[config.mk]
export PLATFORM = asap7
export DESIGN_NAME = s420_cmp_sched
export DESIGN_NICKNAME = d
export VERILOG_FILES = /design/src/rtl/s420_cmp_sched.sv
export SDC_FILE = /design/constraint.sdc
export NUM_CORES = 1
export LEC_CHECK = 0
export BUFFER_PORTS_ARGS = -buffer_cell BUFx2_ASAP7_75t_R
export CAP_MARGIN = 40
export CORE_ASPECT_RATIO = 1.1
export CORE_UTILIZATION = 30
export CORNER = TC
export CTS_CLUSTER_SIZE = 40
export DETAILED_ROUTE_END_ITERATION = 7
export PLACE_DENSITY = 0.53
export SYNTH_ARGS = -nofsm -noshare
export SYNTH_HDL_FRONTEND = slang
export SYNTH_SLANG_ARGS = --single-unit
[constraint.sdc]
# times in ps, capacitances in fF
create_clock -name clk -period 410 [get_ports clk]
set_input_delay 41 -clock clk [delete_from_list [all_inputs] [get_ports clk]]
set_output_delay 41 -clock clk [all_outputs]
set_load 0.5 [all_outputs]
[src/rtl/s420_cmp_sched.sv]
// s420_cmp_sched: sequencing controller for the Y-counter / C-threshold
// comparator datapath.
//
// Holds the Y count and the latched C limit. While running, the count advances
// by one on each cycle where tick is high. When the count reaches or passes the
// limit (unsigned), the block raises a match event on a valid/ready output.
// In one-shot mode it then returns to idle. In periodic mode it restarts the
// count. A sticky miss flag records ticks that arrived while the block was not
// counting. A saturating counter records the number of accepted events.
//
// Ports:
//   clk, rst            clock; synchronous active-high reset
//   cfg_valid/cfg_ready configuration write handshake (ready only in IDLE)
//   cfg_limit           threshold C, captured on an accepted write
//   cfg_periodic        1 = auto-restart after each hit, 0 = one-shot
//   start, stop         begin a run (IDLE only) / abort a run (RUN or HIT)
//   tick                X qualifier, one increment per cycle while counting
//   busy                high whenever the block is not in IDLE
//   count               current Y count
//   hit_valid/hit_ready match event handshake toward the consumer
//   miss                sticky flag: a tick arrived during a run while not counting
//   ev_count            saturating number of accepted hits since the last start
module s420_cmp_sched #(
  parameter int unsigned WIDTH = 16,
  parameter int unsigned EVW   = 8
) (
  input  logic             clk,
  input  logic             rst,
  input  logic             cfg_valid,
  output logic             cfg_ready,
  input  logic [WIDTH-1:0] cfg_limit,
  input  logic             cfg_periodic,
  input  logic             start,
  input  logic             stop,
  input  logic             tick,
  output logic             busy,
  output logic [WIDTH-1:0] count,
  output logic             hit_valid,
  input  logic             hit_ready,
  output logic             miss,
  output logic [EVW-1:0]   ev_count
);

  typedef enum logic [1:0] {
    IDLE = 2'd0,
    RUN  = 2'd1,
    HIT  = 2'd2
  } state_t;

  state_t           state_q, state_d;
  logic [WIDTH-1:0] count_q, count_d;
  logic [WIDTH-1:0] limit_q, limit_d;
  logic             per_q,   per_d;
  logic             miss_q,  miss_d;
  logic [EVW-1:0]   ev_q,    ev_d;

  always_ff @(posedge clk) begin
    if (rst) begin
      state_q <= IDLE;
      count_q <= '0;
      limit_q <= '0;
      per_q   <= 1'b0;
      miss_q  <= 1'b0;
      ev_q    <= '0;
    end else begin
      state_q <= state_d;
      count_q <= count_d;
      limit_q <= limit_d;
      per_q   <= per_d;
      miss_q  <= miss_d;
      ev_q    <= ev_d;
    end
  end

  always_comb begin
    state_d = state_q;
    count_d = count_q;
    limit_d = limit_q;
    per_d   = per_q;
    miss_d  = miss_q;
    ev_d    = ev_q;
    unique case (state_q)
      IDLE: begin
        // A config write in the same cycle as start lands on the same edge.
        // So the new limit is already registered when RUN first compares.
        if (cfg_valid) begin
          limit_d = cfg_limit;
          per_d   = cfg_periodic;
        end
        if (start) begin
          state_d = RUN;
          count_d = '0;
          miss_d  = 1'b0;
          ev_d    = '0;
        end
      end
      RUN: begin
        if (count_q >= limit_q) begin
          // The compare cycle does not count. A tick here is a miss.
          if (tick) miss_d = 1'b1;
          state_d = stop ? IDLE : HIT;
        end else if (stop) begin
          state_d = IDLE;
        end else if (tick) begin
          count_d = count_q + 1'b1;
        end
      end
      HIT: begin
        if (tick) miss_d = 1'b1;
        if (stop) begin
          state_d = IDLE;
        end else if (hit_ready) begin
          if (ev_q != '1) ev_d = ev_q + 1'b1;
          if (per_q) begin
            state_d = RUN;
            count_d = '0;
          end else begin
            state_d = IDLE;
          end
        end
      end
      default: state_d = IDLE;
    endcase
  end

  assign cfg_ready = (state_q == IDLE);
  assign busy      = (state_q != IDLE);
  assign hit_valid = (state_q == HIT);
  assign count     = count_q;
  assign miss      = miss_q;
  assign ev_count  = ev_q;

endmodule

## Word level (Yosys, flattened, before mapping)

Cells that the tools add are included.

- Register bits: 44
- Input port bits: 24
- Output and inout port bits: 28
- Logic and storage cells: 57

- Add/sub/neg operators: 2
- $lt $le $gt $ge: 1
- Equal/unequal tests: 14
- Multiplexer cells: 25
- Reduce and logical (&&, ||, !) cells: 9

Operators by type and width:

| kind | count |
|---|---|
| $mux W16 | 7 |
| $pmux W16 S3 | 1 |
| $mux W8 | 4 |
| $add A16 B1 Y16 const B | 1 |
| $ge A16 B16 Y1 | 1 |
| $pmux W8 S2 | 1 |
| $mux W2 | 6 |
| $ne A2 B2 Y1 const B | 5 |
| $add A8 B1 Y8 const B | 1 |
| $ne A2 B1 Y1 const B | 4 |
| $ne A8 B8 Y1 const B | 1 |
| $reduce_and A8 Y1 | 1 |
| $pmux W2 S3 | 1 |
| $reduce_and A3 Y1 | 2 |
| $reduce_and A5 Y1 | 1 |
| $mux W1 | 4 |
| $reduce_bool A2 Y1 | 2 |
| $ne A3 B2 Y1 const B | 1 |
| $ne A3 B3 Y1 const B | 1 |
| $pmux W1 S3 | 1 |
| $reduce_bool A3 Y1 | 1 |
| $eq A2 B1 Y1 const B | 1 |
| $eq A2 B2 Y1 const B | 1 |
| $logic_not A2 Y1 | 1 |
| $reduce_and A2 Y1 | 1 |

## Logic depth before layout (Yosys ltp)

Gate-level depths: netlist of the first run.

- Depth in word-level cells: 5
- Mapped depth: 9
- Depth with buffers taken out: 8

## Worst setup path before layout of the first run

Ideal clock, no wire load.

- Kind: reg-to-reg
- From: register count_q[1], in the netlist count[1]
- To: register count_q[14], in the netlist count[14]
- Library setup time: 17.6 ps
- Arrival: 344.1 ps
- Required time: 392.4 ps
- Path slack: 48.3 ps
- Stages on the path, launching flop included: 10
- Path buffers: 1
- Period minus slack after synthesis: 361.7 ps
- Path through: DFFHQNx1 -> OR4x1 -> OR4x1 -> OR2x2 -> BUFx3 -> OR3x1 -> OR5x1 -> INVx1 -> OA21x2 -> AO21x2

- Word-level cells in the longest chain between the ends: 5
- Elaborated cells between the ends (all ways): 8
- Classes of those cells: add/sub: 1; order compare: 1; eq/ne: 1; mux: 4; reduce/logical: 1

Ends and longest elaborated chain:

| item | RTL line | text |
|---|---|---|
| start: declaration | 51 | `logic [WIDTH-1:0] count_q, count_d;` |
| start signal: assignment | 67 | `count_q <= count_d;` |
| $add A16 B1 Y16 | 105 | `count_d = count_q + 1'b1;` |
| $mux W16 | 104 | `end else if (tick) begin` |
| $mux W16 | 102 | `end else if (stop) begin` |
| $mux W16 | 98 | `if (count_q >= limit_q) begin` |
| $pmux W16 S3 | 82 | `unique case (state_q)` |

Parallel ways exist; a longest one is shown, timed or not. The select of a mux whose other input is x is not followed.
A chain may end at the register's enable or synchronous reset.

## Worst setup path in the final report of the first run

Same ends and word-level chain as after synthesis.

==> run summary, run 1 <==
worst stage delay on the critical path - 71 ps
Power Internal - 0.205 mW
Buf/Inv on CP - 1
placed cells - 449
gr busiest metal - M2
Max Cap Violations - 0
crit start category - flip-flop
Iter 0 DRT Violations - 68
Clock Pin Slew Worst Setup and Hold Paths - 27 ps
Hold Crit Class - in -> reg
area grow syn2layout - 17.2%
hold path depth - 2
cell family with most CP delay - simple AND/OR/NAND/NOR gates
via count - 3014
CTS Sinks - 44
Pleak - 40.3 nW
Worst-Skew Late Latency - 59 ps
Slew Limit Headroom - 69.5%
Die H - 13.8 um
DRC Markers - 0
RSZ-0062 raised after global routing - false
worst-path fanout max - 7
HPWL Detailed - 632 um
most used cell, CP - OR4x1
depth of the CTS H-tree - 2
Syn Inst Count - 322
post-route insts no fill - 457
Core Rows - 43
Post-Syn Area - 38.1 um2
grt total ovfl - 0
GR Util M3 - 11.1%
drt wl/cell - 1.84 um
share of layout cells above drive strength 1 - 35.8%
deepest clock path buffer count - 2
Total Routing Usage GR - 5.92%
clock power share - 32.4%
post-CTS resize count - 0
M4 Use GR - 1.87%
number of stages on the worst setup path - 8
number of distinct library cells after synthesis - 31
endpoints failing setup - 0
CTS Root Cell - BUFx4
switching share of power - 26.4%
sequential cell area - 12.8 um2
initial core utilization - 30.7%
ant diodes - 0
power share of the combinational group - 17.6%
P_sw - 0.0734 mW
endpoints failing hold - 0
Peak VDD IR - 2.07 mV
Worst Path Arrival - 417 ps
CP max stage cell - DFFHQNx1
syn nets - 346
multi-input combinational cell area - 21.9 um2
Cell Chain, Critical Path - OR4x1 > OR4x1 > OR2x2 > OR3x1 > OR5x1 > INVx1 > OA21x2 > AO21x2
register area share after synthesis - 33.6%
Worst EP required - 459 ps
GP Congestion - 0.526
Seq cells post-synth - 44
Yosys warning count - 1
kind of critical path - reg -> reg
leading cell types in the layout, fill and taps excluded - BUFx2, INVx1, DFFHQNx1
commonest non-fill, non-tap cell in the layout - BUFx2
Num CTS Buffers - 5
first-pass GRT wire length - 1.35 mm
total negative slack - 0 ps
status - complete, no violations
Die Area - 176 um2
Crit. End Element - flip-flop
CTS Hold Bufs - 0
Reg2Reg Depth - 8
# port buffers - 51
number of global-route vias before repair - 2816
drt first pass iters - 3
total I/O pin count - 52
Synth Area per Inst - 0.118 um2
CTS tree - built
Worst Tran Pin Value - 97.6 ps
number of nets with antenna violations after routing - 0
final critical path time including I/O delays and setup - 368 ps
total wire length - 842 um
Clock Skews - 4.27 ps
Core Footprint - 124 um2
Final period util - 89.8%
fill count - 649
largest net degree at the start of global routing - 30
Final nets - 394
Die Width - 12.8 um
fmax - 2720 MHz
Cell Pwr Density - 6230 nW/um2
Pins Over Slew Limit - 0
DR vias/cell - 6.60
Seq pwr share - 50.0%
M2 usage - 13.8%
Setup Fix Bufs, Post-CTS - 0
## synthesized netlist by cell type
master / number / area [um2]
OR5x1: 1 / 0.117
INVx1: 50 / 2.19
OAI21x1: 2 / 0.233
OA211x2: 24 / 2.80
NAND2x1: 24 / 2.10
OR4x1: 8 / 0.816
XNOR2x2: 8 / 1.28
AOI211x1: 2 / 0.350
NAND3x1: 1 / 0.160
AO32x1: 2 / 0.233
AO21x2: 1 / 0.102
AND5x1: 4 / 0.467
AND4x1: 4 / 0.408
AO22x1: 6 / 0.787
AO21x1: 27 / 2.36
AOI22x1: 1 / 0.146
XOR2x2: 4 / 0.642
OA222x2: 1 / 0.175
AND2x2: 12 / 1.05
AOI21x1: 4 / 0.467
OA21x2: 12 / 1.22
AO221x1: 4 / 0.583
OR3x1: 26 / 2.27
AND3x1: 14 / 1.22
BUFx2: 11 / 0.802
AO221x2: 1 / 0.160
BUFx3: 5 / 0.437
NOR2x1: 13 / 1.14
OR2x2: 5 / 0.437
OAI22x1: 1 / 0.146
DFFHQNx1: 44 / 12.8
## sequential cells by signal, indices dropped and copies added (netlist names)
signal,count
miss,1
count,16
ev_count,8
limit_q,16
per_q,1
state_q,2
## cell families after synthesis
group           after synthesis  share of synthesized area (%)
flops                        44                           33.6
buf+inv                      66                           8.98
xor+xnor                     12                           5.05
simple gates                112                           26.7
compound gates               88                           25.6
## worst register-to-register path: cells and delay by family, from the launching register on
kind / cells / stage delay [ps]
flops: 1 / 71
buf+inv: 1 / 11
compound gates: 2 / 36
simple gates: 5 / 243
## per-stage QoR
step                util (%)  setup slack, ps  cell area (um2)  hold WS, ps  power, mW
floorplan                  -             48.3             38.1         52.9      0.184
global placement        35.2             47.1             43.7         72.3      0.194
detailed placement      35.2             41.0             43.7         73.9      0.194
CTS                     36.0             44.0             44.7         7.29      0.281
global route            36.0             25.4             44.7         6.72      0.288
finish                  36.0             41.9             44.7         7.77      0.279
## final timing paths
| path | from | to | slack (ps) |
|---|---|---|---|
| setup / recovery | count[1] | count[14] | 42 |
| hold / removal | rst | ev_count[6] | 8 |
| setup reg to reg | count[1] | count[14] | 42 |
| hold reg to reg | count[13] | count[13] | 75 |
## routing by layer
metal  routed length (um)  up-vias  part of all wire (%)
M1                      -     1214                     -
M3                    389      137                    46
M4                     61       32                   7.2
M7                      0        -                     0
M2                    359     1631                    43
M6                      0        0                     0
M5                     31        0                   3.7
## power by group through the flow
| stage | Sequential [mW] | Clock [mW] | Combinational [mW] |
|---|---|---|---|
| 2_1_floorplan | 0.143 | 0 | 0.0405 |
| 3_3_place_gp | 0.145 | 0 | 0.0490 |
| 3_5_place_dp | 0.145 | 0 | 0.0492 |
| 4_1_cts | 0.139 | 0.0923 | 0.0494 |
| 5_1_grt | 0.140 | 0.0964 | 0.0521 |
| 6_report | 0.139 | 0.0903 | 0.0490 |
## area by class of cell
type                       count  share of cell area, %
multi-input combinational    212                   49.0
sequential                    44                   28.7
timing repair buffer          57                   9.49
tap                           86                   5.61
inverter                      50                   4.89
clock buffer                   8                   2.32
Note: power is estimated with default switching activity, not from simulation.
==> inputs of run 2 (changes only) <==
Settings changed: RECOVER_POWER set to 50.
==> run summary, run 2 (synthesized netlist as in run 1, its figures left out) <==
routed wl M3 - 389 um
Final period util - 89.8%
Buf/Inv on CP - 1
Cell Pwr Density - 6230 nW/um2
worst slack at placement - 41.0 ps
Worst Path Arrival - 417 ps
Peak VDD IR - 2.07 mV
Worst-Skew Late Latency - 59 ps
fin area - 44.7 um2
via count - 3014
Num CTS Buffers - 5
Cell Chain, Critical Path - OR4x1 > OR4x1 > OR2x2 > OR3x1 > OR5x1 > INVx1 > OA21x2 > AO21x2
M4 WL - 61 um
area grow syn2layout - 17.1%
Core Rows - 43
post-CTS resize count - 0
# port buffers - 51
Worst EP required - 459 ps
endpoints failing hold - 0
Pins Over Slew Limit - 0
Clock Skews - 4.27 ps
wl on M2 - 359 um
Hold Crit Class - in -> reg
number of nets with antenna violations after routing - 0
number of global-route vias before repair - 2816
initial core utilization - 30.7%
grt total ovfl - 0
CTS Hold Bufs - 0
final critical path time including I/O delays and setup - 368 ps
deepest clock path buffer count - 2
CTS tree - built
most used cell, CP - OR4x1
worst stage delay on the critical path - 71 ps
DRC Markers - 0
CP max stage cell - DFFHQNx1
drt wl/cell - 1.84 um
Die Width - 12.8 um
Die Area - 176 um2
Iter 0 DRT Violations - 68
drt first pass iters - 3
CTS Root Cell - BUFx4
placed cell area - 43.7 um2
worst-path fanout max - 7
largest net degree at the start of global routing - 30
Clock Pin Slew Worst Setup and Hold Paths - 27 ps
GP Congestion - 0.526
endpoints failing setup - 0
leading cell types in the layout, fill and taps excluded - BUFx2, INVx1, DFFHQNx1
total negative slack - 0 ps
Final nets - 394
cell family with most CP delay - simple AND/OR/NAND/NOR gates
first-pass GRT wire length - 1.35 mm
setup ws final - 41.9 ps
kind of critical path - reg -> reg
CTS Sinks - 44
status - complete, no violations
share of layout cells above drive strength 1 - 35.8%
crit start category - flip-flop
depth of the CTS H-tree - 2
Crit. End Element - flip-flop
Worst Tran Pin Value - 96.7 ps
DR vias/cell - 6.60
fmax - 2720 MHz
total I/O pin count - 52
Die H - 13.8 um
Core Footprint - 124 um2
commonest non-fill, non-tap cell in the layout - BUFx2
RSZ-0062 raised after global routing - false
HPWL Detailed - 632 um
total power - 0.278 mW
total wire length - 842 um
Pleak - 40.2 nW
Total Routing Usage GR - 5.92%
ant diodes - 0
Slew Limit Headroom - 69.8%
Setup Fix Bufs, Post-CTS - 0
Max Cap Violations - 0
-- run 2: area by class of cell --
class | count | area (um2)
fill | 646 | 79.5
multi-input combinational | 212 | 21.9
sequential | 44 | 12.8
timing repair buffer | 57 | 4.21
tap | 86 | 2.51
inverter | 50 | 2.19
clock buffer | 8 | 1.04
-- run 2: worst paths after layout --
kind | slack (ps) | cells past startpoint | endpoint | from
worst min register to register | 75 | 2 | count[13] | count[13]
worst max register to register | 42 | 8 | count[14] | count[1]
worst max-delay path | 42 | 8 | count[14] | count[1]
worst min-delay path | 8 | 2 | ev_count[6] | rst
-- run 2: per-stage QoR --
step | hold slack (ps) | utilization [%] | std cells
floorplan | 52.9 | - | 322
global placement | 72.3 | 35.2 | 449
detailed placement | 73.9 | 35.2 | 449
CTS | 7.29 | 36.0 | 457
global route | 6.72 | 36.0 | 457
finish | 7.76 | 36.0 | 457
-- run 2: report_power, final --
group          total [mW]  switching [mW]  leakage [nW]  internal [mW]
clock              0.0903          0.0434          1.35         0.0469
combinational      0.0489          0.0244          29.1         0.0245
sequential          0.139         0.00570          9.77          0.134
-- run 2: routing by layer --
layer	GRT usage (%)	vias to the layer above	share of wire (%)
M1	-	1214	-
M2	13.8	1631	43
M3	11.1	137	46
M4	1.87	32	7.2
M5	2.18	0	3.7
M6	0	0	0
M7	0	-	0
==> inputs of run 3 (changes only) <==
Settings changed: PLACE_DENSITY 0.53 to 0.54.
Clock period 410 ps to 310 ps, I/O delays scaled along.
==> run summary, run 3 (synthesized netlist as in run 1, its figures left out) <==
status - complete, but fails checks
violated checks - negative setup slack
Power Internal - 0.300 mW
Die H - 13.8 um
Die Width - 12.8 um
Seq pwr share - 45.0%
hold_ws - 11.2 ps
depth of the CTS H-tree - 2
power share of the combinational group - 21.4%
hold path depth - 3
Clock Skews - 4.32 ps
Core Footprint - 124 um2
CP max stage cell - DFFHQNx1
Cell Pwr Density - 7610 nW/um2
drt wl/cell - 1.68 um
number of stages on the worst setup path - 9
Pleak - 56.1 nW
initial core utilization - 30.7%
Worst Path Arrival - 365 ps
fmax - 3150 MHz
Clock Pin Slew Worst Setup and Hold Paths - 28 ps
Iter 0 DRT Violations - 53
kind of critical path - reg -> reg
Reg2Reg Depth - 9
M4 WL - 63 um
Worst-Skew Late Latency - 59 ps
clock power share - 33.6%
leading cell types in the layout, fill and taps excluded - BUFx2, BUFx3, INVx1, DFFHQNx1, OR3x1
Core Rows - 43
endpoints failing hold - 0
Slew Limit Headroom - 69.6%
deepest clock path buffer count - 2
Final period util - 103%
RSZ-0062 raised after global routing - true
Peak VDD IR - 3.65 mV
crit start category - flip-flop
total wire length - 919 um
HPWL Detailed - 693 um
Buf/Inv on CP - 2
largest net degree at the start of global routing - 31
Worst Tran Pin Value - 97.2 ps
P_sw - 0.105 mW
number of nets with antenna violations after routing - 0
Max Cap Violations - 0
Final nets - 483
setup ws final - -7.76 ps
GP Congestion - 0.547
Pins Over Slew Limit - 0
routed wl M3 - 452 um
share of layout cells above drive strength 1 - 51.3%
total power - 0.405 mW
cell family with most CP delay - compound AO/OA/AOI/OAI gates
Total Routing Usage GR - 6.40%
drt first pass iters - 4
CTS Root Cell - BUFx4
Worst EP required - 357 ps
Hold Crit Class - in -> reg
wl on M2 - 373 um
ant diodes - 0
final critical path time including I/O delays and setup - 318 ps
via count - 3380
Num CTS Buffers - 5
switching share of power - 25.9%
worst stage delay on the critical path - 59 ps
Crit. End Element - flip-flop
commonest non-fill, non-tap cell in the layout - BUFx2
Die Area - 176 um2
worst-path fanout max - 6
area grow syn2layout - 39.6%
CTS Sinks - 44
Cell Chain, Critical Path - BUFx3 > OA211x2 > AO221x1 > AO221x1 > AO21x2 > AO21x2 > BUFx6f > OR3x1 > NAND2x1
total I/O pin count - 52
DRC Markers - 0
number of global-route vias before repair - 3238
CTS tree - built
endpoints failing setup - 11
grt total ovfl - 0
first-pass GRT wire length - 1.48 mm
DR vias/cell - 6.19
# port buffers - 51
[run 3: cell types whose count changed in the layout (fill, tap and decap cells not counted), sizes merged]
cell  delta
BUF     +88
INV      +1
[run 3: repair_timing]
action / CTS / global route
hold endpoints to repair: 14 / 4
pin swaps: 20 / 13
resized for setup: 5 / 6
setup buffers: 8 / 3
setup endpoints to repair: 16 / 18
hold buffers: 14 / 4
[run 3: path summary, 6_finish.rpt]
check | startpoint | end | slack (ps)
min reg2reg | ev_count[6] | ev_count[6] | 74
max reg2reg | count[0] | count[10] | -8
max | count[0] | count[10] | -8
min | tick | miss | 11
[run 3: power by group through the flow]
| stage | clock [mW] | combinational [mW] | sequential [mW] |
|---|---|---|---|
| 3_3_place_gp | 0 | 0.0787 | 0.190 |
| 3_5_place_dp | 0 | 0.0791 | 0.190 |
| 5_1_grt | 0.143 | 0.0911 | 0.183 |
| 4_1_cts | 0.138 | 0.0854 | 0.183 |
| 6_report | 0.136 | 0.0865 | 0.183 |
| 2_1_floorplan | 0 | 0.0543 | 0.190 |
[run 3: stage by stage]
stage	setup TNS [ps]	cell area, um2	std cells	setup WS [ps]	util, %
after floorplan	-161	38.4	322	-48.4	-
after global placement	-147	49.1	509	-14.8	39.6
after detailed placement	-150	49.1	509	-15.2	39.6
after CTS	-48.4	52.5	539	-7.66	42.3
after global routing	-190	53.3	546	-16.2	42.9
final	-66.3	53.3	546	-7.76	42.9
[run 3: layer usage]
metal	GRT usage (%)	share of wire (%)	vias up
M1	-	-	1392
M3	13.0	49	129
M4	1.80	6.9	34
M6	0	0	0
M7	0	0	-
M5	2.20	3.3	0
M2	14.1	41	1825
[run 3: layout make-up]
type / instances / area, um2
well taps: 86 / 2.51
repair buffers: 146 / 11.9
clock buffers: 7 / 1.15
multi-input cells: 212 / 22.6
clock inverters: 1 / 0.0729
flip-flops and latches: 44 / 12.8
inverters: 50 / 2.27
fillers: 661 / 70.9
[run 3: worst reg2reg max path: cells and delay by family, from the launching register on]
family	cells	stage delay, ps
flops	1	59
compound gates	5	158
simple gates	2	43
buf+inv	2	47
